--- config.mk ---
export PLATFORM = ihp-sg13g2
export DESIGN_NAME = buffer_id_ex_hs
export DESIGN_NICKNAME = d
export VERILOG_FILES = /design/src/rtl/mips_pipe_defs.sv /design/src/rtl/pipe_payload_reg.sv /design/src/rtl/buffer_id_ex_hs.sv
export SDC_FILE = /design/constraint.sdc
export NUM_CORES = 1
export LEC_CHECK = 0
export ABC_AREA = 0
export BUFFER_PORTS_ARGS = -buffer_cell sg13g2_buf_1
export CAP_MARGIN = 20
export CORE_MARGIN = 25
export CORE_UTILIZATION = 50
export DETAILED_ROUTE_END_ITERATION = 10
export GPL_TIMING_DRIVEN = 0
export HOLD_SLACK_MARGIN = 0.02
export PLACE_DENSITY = 0.78
export SETUP_SLACK_MARGIN = 0.02
export SLEW_MARGIN = 20
export SYNTH_ARGS = -nofsm -noshare
export SYNTH_HDL_FRONTEND = slang
export SYNTH_SLANG_ARGS = --single-unit
--- constraint.sdc ---
create_clock -name clk -period 1 [get_ports clk]
set_input_delay 0.1 -clock clk [delete_from_list [all_inputs] [get_ports clk]]
set_output_delay 0.1 -clock clk [all_outputs]
set_load 0.03 [all_outputs]
--- src/rtl/mips_pipe_defs.sv ---
// mips_pipe_defs: shared field-width defaults and ID/EX occupancy state encoding.
// No ports; imported by the ID/EX buffer and its payload register.
package mips_pipe_defs;
    localparam int DEF_DATA_W = 32;
    localparam int DEF_REG_W  = 5;

    typedef enum logic [1:0] {
        EMPTY = 2'd0,
        ONE   = 2'd1,
        TWO   = 2'd2
    } state_t;
endpackage

--- src/rtl/pipe_payload_reg.sv ---
// pipe_payload_reg: six-field ID/EX payload register with synchronous clear and load.
// Ports: clk; clear (zeroes all fields, wins over load); load (captures d_*);
//        d_adder/d_rd1/d_rd2/d_sext/d_ins_a/d_ins_b in; q_* registered copies out.
module pipe_payload_reg
    import mips_pipe_defs::*;
#(
    parameter int DATA_W = DEF_DATA_W,
    parameter int REG_W  = DEF_REG_W
) (
    input  logic              clk,
    input  logic              clear,
    input  logic              load,
    input  logic [DATA_W-1:0] d_adder,
    input  logic [DATA_W-1:0] d_rd1,
    input  logic [DATA_W-1:0] d_rd2,
    input  logic [DATA_W-1:0] d_sext,
    input  logic [REG_W-1:0]  d_ins_a,
    input  logic [REG_W-1:0]  d_ins_b,
    output logic [DATA_W-1:0] q_adder,
    output logic [DATA_W-1:0] q_rd1,
    output logic [DATA_W-1:0] q_rd2,
    output logic [DATA_W-1:0] q_sext,
    output logic [REG_W-1:0]  q_ins_a,
    output logic [REG_W-1:0]  q_ins_b
);
    always_ff @(posedge clk) begin
        if (clear) begin
            q_adder <= '0;
            q_rd1   <= '0;
            q_rd2   <= '0;
            q_sext  <= '0;
            q_ins_a <= '0;
            q_ins_b <= '0;
        end else if (load) begin
            q_adder <= d_adder;
            q_rd1   <= d_rd1;
            q_rd2   <= d_rd2;
            q_sext  <= d_sext;
            q_ins_a <= d_ins_a;
            q_ins_b <= d_ins_b;
        end
    end
endmodule

--- src/rtl/buffer_id_ex_hs.sv ---
// buffer_id_ex_hs: valid/ready ID/EX pipeline register with optional skid entry and flush.
// Ports: clk, rst_n (sync, active-low), flush (drop all entries);
//        in_valid/in_ready + inAdder/inRD1/inRD2/inSignExt/inInsA/inInsB from ID;
//        out_valid/out_ready + outAdder/outRD1/outRD2/outSignExt/outInsA/outInsB to EX;
//        occupancy = number of held entries (0..2).
module buffer_id_ex_hs
    import mips_pipe_defs::*;
#(
    parameter int DATA_W = DEF_DATA_W,
    parameter int REG_W  = DEF_REG_W,
    parameter bit SKID   = 1'b1
) (
    input  logic              clk,
    input  logic              rst_n,
    input  logic              flush,
    input  logic              in_valid,
    output logic              in_ready,
    input  logic [DATA_W-1:0] inAdder,
    input  logic [DATA_W-1:0] inRD1,
    input  logic [DATA_W-1:0] inRD2,
    input  logic [DATA_W-1:0] inSignExt,
    input  logic [REG_W-1:0]  inInsA,
    input  logic [REG_W-1:0]  inInsB,
    output logic              out_valid,
    input  logic              out_ready,
    output logic [DATA_W-1:0] outAdder,
    output logic [DATA_W-1:0] outRD1,
    output logic [DATA_W-1:0] outRD2,
    output logic [DATA_W-1:0] outSignExt,
    output logic [REG_W-1:0]  outInsA,
    output logic [REG_W-1:0]  outInsB,
    output logic [1:0]        occupancy
);
    state_t state, state_nx;
    logic ready_q;
    logic in_xfer, out_xfer, clr, main_load, main_from_skid, skid_load;
    logic [DATA_W-1:0] s_adder, s_rd1, s_rd2, s_sext;
    logic [REG_W-1:0]  s_ins_a, s_ins_b;

    // Gating with rst_n keeps in_ready low during reset while the flop itself
    // resets high so the stage is ready the first cycle after release.
    assign in_ready       = rst_n && (SKID ? ready_q : (!out_valid || out_ready));
    assign out_valid      = state != EMPTY;
    assign occupancy      = state;
    assign in_xfer        = in_valid && in_ready;
    assign out_xfer       = out_valid && out_ready;
    assign clr            = !rst_n || flush;
    assign main_from_skid = state == TWO && out_xfer;
    assign main_load      = (in_xfer && (state == EMPTY || out_xfer)) || main_from_skid;
    assign skid_load      = SKID && state == ONE && in_xfer && !out_xfer;

    always_comb begin
        state_nx = state;
        case (state)
            EMPTY: if (in_xfer) state_nx = ONE;
            ONE: begin
                if (in_xfer && !out_xfer) state_nx = SKID ? TWO : ONE;
                else if (!in_xfer && out_xfer) state_nx = EMPTY;
            end
            TWO: if (out_xfer) state_nx = ONE;
            default: state_nx = EMPTY;
        endcase
        if (flush) state_nx = EMPTY;
    end

    always_ff @(posedge clk) begin
        if (!rst_n) begin
            state   <= EMPTY;
            ready_q <= 1'b1;
        end else begin
            state   <= state_nx;
            ready_q <= state_nx != TWO;
        end
    end

    pipe_payload_reg #(.DATA_W(DATA_W), .REG_W(REG_W)) u_main (
        .clk    (clk),
        .clear  (clr),
        .load   (main_load),
        .d_adder(main_from_skid ? s_adder : inAdder),
        .d_rd1  (main_from_skid ? s_rd1   : inRD1),
        .d_rd2  (main_from_skid ? s_rd2   : inRD2),
        .d_sext (main_from_skid ? s_sext  : inSignExt),
        .d_ins_a(main_from_skid ? s_ins_a : inInsA),
        .d_ins_b(main_from_skid ? s_ins_b : inInsB),
        .q_adder(outAdder),
        .q_rd1  (outRD1),
        .q_rd2  (outRD2),
        .q_sext (outSignExt),
        .q_ins_a(outInsA),
        .q_ins_b(outInsB)
    );

    generate
        if (SKID) begin : g_skid
            // Skid empties when its beat moves into main.
            pipe_payload_reg #(.DATA_W(DATA_W), .REG_W(REG_W)) u_skid (
                .clk    (clk),
                .clear  (clr || main_from_skid),
                .load   (skid_load),
                .d_adder(inAdder),
                .d_rd1  (inRD1),
                .d_rd2  (inRD2),
                .d_sext (inSignExt),
                .d_ins_a(inInsA),
                .d_ins_b(inInsB),
                .q_adder(s_adder),
                .q_rd1  (s_rd1),
                .q_rd2  (s_rd2),
                .q_sext (s_sext),
                .q_ins_a(s_ins_a),
                .q_ins_b(s_ins_b)
            );
        end else begin : g_noskid
            assign s_adder = '0;
            assign s_rd1   = '0;
            assign s_rd2   = '0;
            assign s_sext  = '0;
            assign s_ins_a = '0;
            assign s_ins_b = '0;
        end
    endgenerate
endmodule

=== After elaboration in Yosys (flattened, before gate mapping) ===
Index checks and enable logic that the tools add are counted.

* Mux-type cells: 12
* Equality and inequality tests: 3
* Reduce and logical (&&, ||, !) cells: 18

{| class="wikitable"
|+ Operator list
! operator !! count
|-
| $mux W32 || 4
|-
| $mux W2 || 5
|-
| $mux W5 || 2
|-
| $logic_and A1 B1 Y1 || 9
|-
| $pmux W2 S3 || 1
|-
| $logic_or A1 B1 Y1 || 4
|-
| $logic_not A1 Y1 || 3
|-
| $eq A2 B1 Y1 const B || 1
|-
| $eq A2 B2 Y1 const B || 1
|-
| $logic_not A2 Y1 || 1
|-
| $ne A2 B2 Y1 const B || 1
|-
| $reduce_bool A2 Y1 || 1
|}

* Output and inout bits: 142
* Input bits: 143
* Word-level logic and storage cells: 47
* Register bits after elaboration: 279

=== Logic depth before layout (Yosys ltp) ===
Gate-level depths: netlist of the first run.

* Word-level depth: 9
* Mapped depth: 8
* Depth with buffers taken out: 5

=== Cells and area by module ===
Synthesis of the first run repeated with hierarchy kept, for this count alone.

* Cells, all modules: 1380
* Area total of the unflattened synthesis: 25806.2 µm²

{| class="wikitable"
|+ By module, submodules not included
! module !! times used !! cells each !! area each (µm²) !! seq. area each (µm²)
|-
| pipe_payload_reg || 2 || 600 || 11194.8 || 6760.5
|-
| buffer_id_ex_hs || 1 || 180 || 3416.5 || 147.0
|}

=== Worst setup path before layout of the first run ===
Ideal clock, no wire load.

* Path type: register to register
* From: register state[1], in the netlist occupancy[1]
* To: register u_main.q_adder[11]
* Arrival: 1.038 ns
* Cell stages (with the launch flop): 8
* Buffers on the path: 2
* Library setup time: 0.129 ns
* Setup slack: -0.167 ns
* Required time: 0.871 ns
* Path through: dfrbpq_1 > nor2_1 > inv_1 > a21oi_2 > buf_4 > buf_4 > nor3_1 > nor3_1

* Longest elaborated chain between the ends: 5
* Elaborated cells on any way between the ends: 9
* Classes of those cells: eq/ne (1); mux (1); reduce/logical (7)

{| class="wikitable"
|+ RTL lines
! item !! line !! text
|-
| start: declaration || buffer_id_ex_hs.sv:34 || <nowiki>state_t state, state_nx;</nowiki>
|-
| start signal: assignment || buffer_id_ex_hs.sv:71 || <nowiki>state <= state_nx;</nowiki>
|-
| $reduce_bool A2 Y1 * || buffer_id_ex_hs.sv:43 || <nowiki>assign out_valid = state != EMPTY;</nowiki>
|-
| named net out_valid || buffer_id_ex_hs.sv:24 || <nowiki>output logic out_valid,</nowiki>
|-
| $logic_and A1 B1 Y1 * || buffer_id_ex_hs.sv:46 || <nowiki>assign out_xfer = out_valid && out_ready;</nowiki>
|-
| $logic_or A1 B1 Y1 || buffer_id_ex_hs.sv:49 || <nowiki>assign main_load = (in_xfer && (state == EMPTY || out_xfer)) || main_from_skid;</nowiki>
|-
| $logic_and A1 B1 Y1 || buffer_id_ex_hs.sv:49 ||
|-
| $logic_or A1 B1 Y1 || buffer_id_ex_hs.sv:49 ||
|-
| end signal: assignment || pipe_payload_reg.sv:35 || <nowiki>q_adder <= d_adder;</nowiki>
|-
| end: declaration || pipe_payload_reg.sv:19 || <nowiki>output logic [DATA_W-1:0] q_adder,</nowiki>
|}

The timed path passes the listed nets; every way through them passes the cells marked *.
A chain may end at the register's enable or synchronous reset.

=== Worst setup path in the final report of the first run ===
* From: register ready_q
* To: register g_skid.u_skid.q_sext[16]

* Longest elaborated chain between the ends: 4

{| class="wikitable"
|+ RTL lines
! item !! line !! text
|-
| start: declaration || buffer_id_ex_hs.sv:35 || <nowiki>logic ready_q;</nowiki>
|-
| start signal: assignment || buffer_id_ex_hs.sv:69 || <nowiki>ready_q <= 1'b1;</nowiki>
|-
| start signal: assignment || buffer_id_ex_hs.sv:72 || <nowiki>ready_q <= state_nx != TWO;</nowiki>
|-
| $logic_and A1 B1 Y1 || buffer_id_ex_hs.sv:42 || <nowiki>assign in_ready = rst_n && (SKID ? ready_q : (!out_valid || out_ready));</nowiki>
|-
| $logic_and A1 B1 Y1 || buffer_id_ex_hs.sv:45 || <nowiki>assign in_xfer = in_valid && in_ready;</nowiki>
|-
| $logic_and A1 B1 Y1 (2 in series) || buffer_id_ex_hs.sv:50 || <nowiki>assign skid_load = SKID && state == ONE && in_xfer && !out_xfer;</nowiki>
|-
| end signal: assignment || pipe_payload_reg.sv:38 || <nowiki>q_sext <= d_sext;</nowiki>
|-
| end: declaration || pipe_payload_reg.sv:22 || <nowiki>output logic [DATA_W-1:0] q_sext,</nowiki>
|}

Every way passes these cells.

==> results.json, run 1 <==
{
  "status": "complete, but fails checks",
  "violations": "setup timing",
  "multi_input_comb_area_sq_um": 11900,
  "path_delay_family": "buffers and inverters",
  "dpl.cell_count": 2111,
  "wl_per_cell_um": 46.5,
  "grt_use_total": 0.152,
  "wl_metal4_um": 18000,
  "start_kind": "flop",
  "antenna_found_initial": 1,
  "cellPowerDensity_nw_per_um2": 651,
  "numCtsBuffers": 44,
  "wl_um": 111000,
  "die_h_um": 268,
  "io_buffers": 283,
  "critical_path_arrival_ps": 1550,
  "top_layer": "Metal5",
  "muxShareOfSynthArea": 0,
  "maxSlewHeadroom": 0.889,
  "fp-row-count": 57,
  "power.total_mw": 28.7,
  "yosysSeqAreaShare": 0.575,
  "clock.fmax_mhz": 717,
  "post-place-ws_ps": -959,
  "postLayoutCellArea_sq_um": 44000,
  "leakage_nw": 795,
  "ant_nets": 0,
  "synth_comb_area_leader": "simple AND/OR/NAND/NOR gates",
  "endpoint_kind": "flop",
  "final_max_slew_viol_count": 0,
  "die_x_um": 268,
  "fin_util": 0.940,
  "crit_top_cell": "buf_1",
  "drt_iter0_drc": 2275,
  "critical_path_class": "flop to flop",
  "slowest_stage": "nor4_2",
  "path_cells": "nand3_1 -> buf_2 -> nor4_2 -> buf_1 -> buf_8 -> buf_1 -> nand2_1 -> a21oi_1",
  "layout_setup_ws_ps": -394,
  "syn_area_per_cell_sq_um": 16.8,
  "fanout_violations": 0,
  "netlist_area_sq_um": 23800,
  "intPower_mw": 23.0,
  "report.final.setup_viol": 279,
  "placed_area_sq_um": 29800,
  "maxCapViolCount": 0,
  "drt_first_pass_iters": 5,
  "synth-compound-area-share": 0.108,
  "hpwl_um": 51600,
  "synth_top_cell_by_area": "dfrbpq_1",
  "dieArea_sq_um": 71800,
  "period_share": 1.39,
  "final_nets": 2530,
  "path_max_fanout": 3,
  "clockRootBuffer": "buf_8",
  "clock-sinks": 279,
  "avgViaCountPerCell": 7.32,
  "syn_inst": 1415,
  "rsz0062_at_grt": "yes",
  "tritoncts": "built",
  "synth_top_cell_area_share": 0.575,
  "clkPwrFrac": 0.360,
  "vias": 17500,
  "hp-class": "primary input to flop",
  "yosys.area_share.simple": 0.249,
  "ys_ff_latch": 279,
  "cts_max_level": 3,
  "p_sw_frac": 0.196,
  "clk_pin_slew_ps": 30,
  "fin_crit_ps": 1390,
  "setup-tns-final_ps": -81810,
  "core_sq_um": 46800,
  "crit_buf_inv": 4,
  "slowest_delay_ps": 240,
  "tightest_slew_ps": 278,
  "metal2_length_um": 53200,
  "layout_common_cells": "buf_1 (354), nor3_2 (316), tiehi (279)",
  "synth_xor_area_frac": 0,
  "ys_warn_count": 1,
  "hold_violations": 0,
  "n_fill_cell": 785,
  "layout-drive-gt1-share": 0.385,
  "pin_count": 285,
  "area_growth_pct": 85.3,
  "grt_pass1_vias": 15000,
  "route.metal3.wl_um": 39700,
  "ys_types": 20,
  "grt-ovfl-total": 0,
  "seq_area_sq_um": 13700,
  "grt_pass1_wl_um": 125000,
  "fin_worst_skew_ps": 11.1,
  "worstPathRequired_ps": 1160,
  "seqPwrFrac": 0.539,
  "clkLatencyLatePin_ps": 320,
  "irDropWorstVdd_uv": 8180,
  "instances_no_fill": 2391,
  "whs_ps": 139,
  "routabilityCongestion": 0.573,
  "drc_errors": 0,
  "switching_power_mw": 5.63,
  "initial_core_util": 0.507,
  "layout_commonest_cell": "buf_1",
  "nWellTaps": 0,
  "num_antenna_cells": 0,
  "ys_top_cells_by_area": "dfrbpq_1 (58%), nor3_1 (16%), nand2_1 (8.5%)",
  "p_comb_frac": 0.101,
  "clockBufferDepth": 3,
  "grt_max_degree": 9
}
==> what timing repair did <==
item,in CTS,in global routing
setup buffers,64,43
hold buffers,140,0
gates resized for setup,732,407
hold endpoints to repair,172,0
endpoints found under the setup margin,277,279
pin swaps,192,200
==> cell usage after synthesis, drive strengths merged <==
| cell | count |
|---|---|
| a21oi | 143 |
| and2 | 3 |
| and3 | 1 |
| buf | 143 |
| dfrbpq | 279 |
| inv | 4 |
| nand2 | 278 |
| nand2b | 1 |
| nand3 | 2 |
| nor2 | 1 |
| nor2b | 3 |
| nor3 | 415 |
| nor4 | 1 |
| o21ai | 139 |
| or3 | 1 |
| tiehi | 1 |
==> sequential cells by signal, summed over array words and instances (netlist names), 32 cells and up <==
register and cells:
g_skid.u_skid.q_adder 32, g_skid.u_skid.q_rd1 32, g_skid.u_skid.q_rd2 32, g_skid.u_skid.q_sext 32, u_main.q_adder 32, u_main.q_rd1 32
u_main.q_rd2 32, u_main.q_sext 32
==> power by group through the flow <==
stage | Clock (mW) | Sequential (mW) | Combinational [mW]
floorplan | 0 | 15.7 | 0.683
global placement | 0 | 15.5 | 1.34
detailed placement | 0 | 15.5 | 1.44
CTS | 9.90 | 15.4 | 2.23
global route | 10.5 | 15.5 | 3.01
finish | 10.3 | 15.5 | 2.91
==> final timing paths <==
| kind | start | endpoint | slack (ps) | cells after the start |
|---|---|---|---|---|
| hold reg to reg | g_skid.u_skid.q_sext[13]$_SDFFE_PP0P_ | g_skid.u_skid.q_sext[13]$_SDFFE_PP0P_ | 300 | 2 |
| setup / recovery | ready_q$_SDFF_PN1_ | g_skid.u_skid.q_sext[16]$_SDFFE_PP0P_ | -390 | 8 |
| hold / removal | out_ready | ready_q$_SDFF_PN1_ | 140 | 2 |
| setup reg to reg | ready_q$_SDFF_PN1_ | g_skid.u_skid.q_sext[16]$_SDFFE_PP0P_ | -390 | 8 |
==> final cells by class <==
type,instances,share of cell area
buffer,132,0.0840
sequential,279,0.310
tie,279,0.0460
timing repair buffer,659,0.243
inverter,4,0.000618
clock inverter,1,0.000124
clock buffer,49,0.0460
multi-input combinational,988,0.270
==> layer usage <==
metal,track usage,vias up
Metal1,-,6838
Metal2,0.416,8716
Metal3,0.203,1895
Metal4,0.0143,57
Metal5,0,-
==> logic make-up after synthesis <==
group / count (synthesis)
and+or+nand+nor: 706
other: 1
AOI/OAI and AO/OA: 282
buffers and inverters: 147
DFF: 279
Note: power is estimated with default switching activity, not from simulation.
==> run 2: changes to the inputs <==
--- a/config.mk
+++ b/config.mk
@@ -16,3 +16,3 @@
 export PLACE_DENSITY = 0.78
-export SETUP_SLACK_MARGIN = 0.02
+export SETUP_SLACK_MARGIN = 0.4
 export SLEW_MARGIN = 20
--- a/constraint.sdc
+++ b/constraint.sdc
@@ -3,2 +3,2 @@
 set_output_delay 0.1 -clock clk [all_outputs]
-set_load 0.03 [all_outputs]
+set_load 0.005 [all_outputs]
==> results.json, run 2 (same netlist as run 1, synthesis figures left out) <==
{
  "status": "complete, but fails checks",
  "violations": "setup timing",
  "drt_first_pass_iters": 6,
  "grt_use_total": 0.137,
  "routabilityCongestion": 0.567,
  "endpoint_kind": "flop",
  "hold_violations": 0,
  "hpwl_um": 51400,
  "tritoncts": "built",
  "irDropWorstVdd_uv": 23100,
  "die_x_um": 268,
  "dieArea_sq_um": 71800,
  "vias": 16700,
  "tightest_slew_ps": 242,
  "critical_path_class": "flop to flop",
  "fin_util": 0.946,
  "rsz0062_at_grt": "yes",
  "clockBufferDepth": 3,
  "grt_pass1_wl_um": 113000,
  "fp-row-count": 57,
  "critical_path_arrival_ps": 1540,
  "core_sq_um": 46800,
  "hp-class": "primary input to flop",
  "rrSetupSlack_ps": -370,
  "maxCapViolCount": 0,
  "worstPathRequired_ps": 1180,
  "report.final.setup_viol": 277,
  "cts_max_level": 3,
  "n_fill_cell": 767,
  "clock-sinks": 279,
  "drt_iter0_drc": 1913,
  "grt-ovfl-total": 0,
  "leakage_nw": 789,
  "num_antenna_cells": 0,
  "layout_commonest_cell": "buf_1",
  "io_buffers": 283,
  "start_kind": "flop",
  "final_nets": 2545,
  "fanout_violations": 0,
  "maxSlewHeadroom": 0.904,
  "pin_count": 285,
  "clockRootBuffer": "buf_8",
  "fin_crit_ps": 1370,
  "clkLatencyLatePin_ps": 320,
  "dpl.cell_count": 2111,
  "ant_nets": 0,
  "power.total_mw": 28.5,
  "period_share": 1.37,
  "final_max_slew_viol_count": 0,
  "wl_um": 103000,
  "nWellTaps": 0,
  "initial_core_util": 0.507,
  "area_growth_pct": 86.4,
  "die_h_um": 268,
  "cellPowerDensity_nw_per_um2": 644,
  "instances_no_fill": 2406,
  "clk_pin_slew_ps": 30,
  "grt_max_degree": 9,
  "wl_per_cell_um": 42.8,
  "post-place-ws_ps": -1070,
  "layout-drive-gt1-share": 0.381,
  "drc_errors": 0,
  "avgViaCountPerCell": 6.92,
  "clock.fmax_mhz": 731,
  "layout_common_cells": "buf_1 (351), nor3_2 (310), tiehi (279)",
  "layout_setup_ws_ps": -367,
  "postLayoutCellArea_sq_um": 44300,
  "grt_pass1_vias": 14200,
  "fin_worst_skew_ps": 14.6,
  "antenna_found_initial": 0,
  "path_max_fanout": 8,
  "numCtsBuffers": 44,
  "placed_area_sq_um": 30800
}
## run 2: cell count changes in the layout (fill, tap and decap cells not counted), sizes merged
cell         delta
buf            +16
dlygate4sd3     -1
## run 2: stage by stage
step                hold slack, ps  setup TNS (ps)
CTS                           37.0          -45090
detailed placement             286         -212250
finish                        66.4          -67760
global placement               282          -44810
floorplan                      196            -487
global route                  29.5          -84190
## run 2: path summary, 6_finish.rpt
kind                                                          start                                      to  depth (start not counted)
worst max-delay path                             ready_q$_SDFF_PN1_  g_skid.u_skid.q_adder[28]$_SDFFE_PP0P_                         10
worst max register to register                   ready_q$_SDFF_PN1_  g_skid.u_skid.q_adder[28]$_SDFFE_PP0P_                         10
worst min register to register  g_skid.u_skid.q_rd1[1]$_SDFFE_PP0P_     g_skid.u_skid.q_rd1[1]$_SDFFE_PP0P_                          2
worst min-delay path                                     inAdder[2]          u_main.q_adder[2]$_SDFFE_PP0P_                          3
## run 2: timing repair
| action | in CTS | in global routing |
|---|---|---|
| gates resized for setup | 468 | 558 |
| endpoints found under the hold margin | 175 | 0 |
| hold buffers | 139 | 0 |
| setup buffers | 35 | 71 |
| pin swaps | 73 | 173 |
| endpoints found under the setup margin | 421 | 421 |
## run 2: layout make-up
cell class	instances	area, sq um	share of cell area
inverter	4	23.6	0.000532
multi-input combinational	988	11800	0.266
buffer	143	4120	0.0931
sequential	279	13700	0.309
timing repair buffer	663	10700	0.241
clock inverter	1	5.44	0.000123
tie	279	2020	0.0457
clock buffer	49	2030	0.0457
## run 2: report_power, final
group,internal [mW],switching (mW)
combinational,1.34,1.43
clock,6.46,3.84
sequential,15.4,0.101
total,23.1,5.38
## run 2: critical path: stages (launching register included)
cell and delay, ps:
dfrbpq_2 200, nand3_1 110, buf_2 120, nor4_2 90, buf_2 130, buf_8 90
buf_16 90, buf_8 80, buf_8 90, nand2_1 90, a21oi_1 120
## run 2: routing by layer
metal   wire length [um]  up-vias  global-route usage  part of all wire
Metal4             15000       47              0.0126              0.15
Metal2             50600     8154               0.361              0.49
Metal3             37100     1591               0.192              0.36
Metal1                 -     6863                   -                 -
Metal5               270        -                   0            0.0026
==> run 3: changes to the inputs <==
--- a/constraint.sdc
+++ b/constraint.sdc
@@ -3,2 +3,2 @@
 set_output_delay 0.1 -clock clk [all_outputs]
-set_load 0.005 [all_outputs]
+set_load 0.1 [all_outputs]
==> results.json, run 3 <==
{
  "status": "did not finish",
  "stop_stage": "5_1_grt",
  "error": "[ERROR DPL-0038] Utilization greater than 100%, impossible to legalize",
  "clockRootBuffer": "buf_8",
  "synth-compound-area-share": 0.108,
  "synth_most_common_cell": "nor3_1",
  "synth_top_cell_area_share": 0.575,
  "initial_core_util": 0.507,
  "worst-ep-kind": "register data pin",
  "cts_max_level": 3,
  "pin_count": 285,
  "fp-row-count": 57,
  "placed_area_sq_um": 29200,
  "synth_comb_area_leader": "simple AND/OR/NAND/NOR gates",
  "yosysSeqAreaShare": 0.575,
  "routabilityCongestion": 0.567,
  "die_h_um": 268,
  "synth_top_cell_by_area": "dfrbpq_1",
  "ys_top_cells_by_area": "dfrbpq_1 (58%), nor3_1 (16%), nand2_1 (8.5%)",
  "ys_types": 20,
  "synth_xor_area_frac": 0,
  "syn_inst": 1415,
  "die_x_um": 268,
  "ys_warn_count": 1,
  "muxShareOfSynthArea": 0,
  "clock-sinks": 279,
  "numCtsBuffers": 44,
  "syn_area_per_cell_sq_um": 16.8,
  "clockBufferDepth": 3,
  "yosys.area_share.simple": 0.249,
  "synthTopCellsByCount": "nor3_1 (415), dfrbpq_1 (279), nand2_1 (278), a21oi_1 (142), o21ai_1 (139)",
  "synthFlopType": "dfrbpq_1",
  "grt_max_degree": 9,
  "ys_ff_latch": 279,
  "io_buffers": 283,
  "hpwl_um": 49900,
  "crit_endpoint": "g_skid.u_skid.q_adder[7]$_SDFFE_PP0P_/D",
  "netlist_area_sq_um": 23800
}
-- run 3: kinds of logic after synthesis --
kind of cell           count (synthesis)
DFF                                  279
other                                  1
AOI/OAI and AO/OA                    282
and+or+nand+nor                      706
buffers and inverters                147
-- run 3: repair_timing --
action | 4_1_cts
resized for setup | 450
endpoints found under the setup margin | 421
pin swaps | 52
hold buffers | 138
setup buffers | 32
hold endpoints to repair | 155
-- run 3: stage by stage --
stage / hold WS (ps) / cells / setup WS, ps
after detailed placement: 284 / 2111 / -942
after CTS: -14.5 / 2331 / -261
after floorplan: 196 / 1693 / -185
after global placement: 281 / 1976 / -290
==> run 4: changes to the inputs <==
- CORE_UTILIZATION: 50 -> 40
- HOLD_SLACK_MARGIN: 0.02 -> unset
- PLACE_DENSITY: 0.78 -> unset
- PLACE_DENSITY_LB_ADDON: unset -> 0.15
- SETUP_SLACK_MARGIN: 0.4 -> unset
- clock period: 1 -> 1.3 ns (I/O delays scaled with it)
==> results.json, run 4 (same netlist as run 1, synthesis figures left out) <==
{
  "status": "finished clean",
  "slowest_delay_ps": 190,
  "fin_util": 0.591,
  "area_growth_pct": 46.1,
  "clock-sinks": 279,
  "tritoncts": "built",
  "switching_power_mw": 3.88,
  "routabilityCongestion": 0.546,
  "pin_count": 285,
  "clockBufferDepth": 3,
  "fp-row-count": 64,
  "leakage_nw": 1740,
  "final_max_slew_viol_count": 0,
  "grtUsagemetal3": 0.159,
  "p_comb_frac": 0.084,
  "seqPwrFrac": 0.558,
  "post-place-ws_ps": -748,
  "die_h_um": 294,
  "fin_crit_ps": 1270,
  "layout_common_cells": "nor3_1 (400), buf_1 (345), tiehi (279)",
  "power.total_mw": 21.3,
  "clkPwrFrac": 0.358,
  "min_path_cells": 3,
  "grt_util_metal2": 0.239,
  "clockRootBuffer": "buf_8",
  "grt_pass1_wl_um": 96500,
  "dieArea_sq_um": 86300,
  "route.metal3.wl_um": 29600,
  "tightest_slew_ps": 491,
  "report.final.setup_viol": 0,
  "slowest_stage": "dfrbpq_2",
  "drt_iter0_drc": 798,
  "period_share": 0.974,
  "maxCapViolCount": 0,
  "path_max_fanout": 8,
  "final_nets": 2435,
  "busiest_layer": "Metal2",
  "nWellTaps": 0,
  "hp-class": "primary input to flop",
  "fin_worst_skew_ps": 14.4,
  "clkLatencyLatePin_ps": 310,
  "cts_max_level": 3,
  "grt_use_total": 0.0979,
  "critical_path_arrival_ps": 1430,
  "start_kind": "flop",
  "drc_errors": 0,
  "endpoint_kind": "flop",
  "initial_core_util": 0.404,
  "num_antenna_cells": 0,
  "clock.fmax_mhz": 790,
  "die_x_um": 294,
  "layout_commonest_cell": "nor3_1",
  "path_cells": "nand3_1 -> buf_2 -> a21oi_2 -> buf_8 -> buf_8 -> buf_2 -> buf_4 -> nor3_1 -> nor3_1",
  "avgViaCountPerCell": 5.51,
  "ff2ff_path_depth": 9,
  "core_sq_um": 58800,
  "hpwl_um": 51500,
  "groute.layer.metal4.usage": 0.00176,
  "wl_per_cell_um": 28.8,
  "postLayoutCellArea_sq_um": 34700,
  "hold_violations": 0,
  "wl_metal4_um": 2110,
  "grt_pass1_vias": 13200,
  "antenna_found_initial": 0,
  "p_sw_frac": 0.182,
  "fanout_violations": 0,
  "numCtsBuffers": 44,
  "ant_nets": 0,
  "irDropWorstVdd_uv": 14200,
  "metal2_length_um": 34400,
  "wl_um": 66100,
  "intPower_mw": 17.4,
  "drt_first_pass_iters": 5,
  "vias": 12700,
  "critical_path_class": "flop to flop",
  "placed_area_sq_um": 28800,
  "rsz0062_at_grt": "yes",
  "maxSlewHeadroom": 0.804,
  "layout_setup_ws_ps": 34.3,
  "io_buffers": 283,
  "clk_pin_slew_ps": 30,
  "worstPathRequired_ps": 1470,
  "grt_max_degree": 9,
  "grt-ovfl-total": 0,
  "cellPowerDensity_nw_per_um2": 613,
  "layout-drive-gt1-share": 0.158
}
[run 4: critical path: cells and delay by family, from the launching register on]
kind                   cells  cell delay [ps]
DFF                        1              190
buffers and inverters      5              570
AOI/OAI and AO/OA          1              130
and+or+nand+nor            3              240
[run 4: layout make-up]
class,instances,area [sq um]
fill,3160,24000
clock buffer,49,2030
tie,279,2020
multi-input combinational,988,8850
timing repair buffer,554,6210
sequential,279,13700
clock inverter,1,5.44
buffer,142,1910
inverter,4,27.2
[run 4: repair_timing]
item,in CTS,in global routing
setup buffers,8,11
hold buffers,115,3
pin swaps,2,30
setup endpoints to repair,265,243
hold endpoints to repair,115,3
gates resized for setup,175,163
[run 4: metal layers]
| layer | vias to the layer above | part of all wire |
|---|---|---|
| Metal4 | 4 | 0.032 |
| Metal2 | 5736 | 0.52 |
| Metal3 | 276 | 0.45 |
| Metal5 | - | 0.00012 |
| Metal1 | 6635 | - |
[run 4: worst paths after layout]
kind / from / slack [ps] / end
max: ready_q$_SDFF_PN1_ / 30 / u_main.q_rd1[25]$_SDFFE_PP0P_
min: inSignExt[7] / 30 / g_skid.u_skid.q_sext[7]$_SDFFE_PP0P_
max reg2reg: ready_q$_SDFF_PN1_ / 30 / u_main.q_rd1[25]$_SDFFE_PP0P_
min reg2reg: g_skid.u_skid.q_adder[10]$_SDFFE_PP0P_ / 290 / g_skid.u_skid.q_adder[10]$_SDFFE_PP0P_
[run 4: power by group through the flow]
stage | Sequential [mW] | Clock (mW) | Combinational, mW
after floorplan | 12.4 | 0 | 0.511
after global placement | 12.0 | 0 | 1.37
after detailed placement | 12.0 | 0 | 1.44
after CTS | 11.9 | 7.67 | 1.70
after global routing | 11.9 | 8.00 | 1.93
final | 11.9 | 7.62 | 1.80
[run 4: stage by stage]
stage	instances	hold slack (ps)	TNS [ps]
2_1_floorplan	1693	226	0
3_3_place_gp	1976	287	-2890
3_5_place_dp	2111	290	-119610
4_1_cts	2283	1.99	-33.8
5_1_grt	2296	4.62	-848
6_report	2296	27.8	0
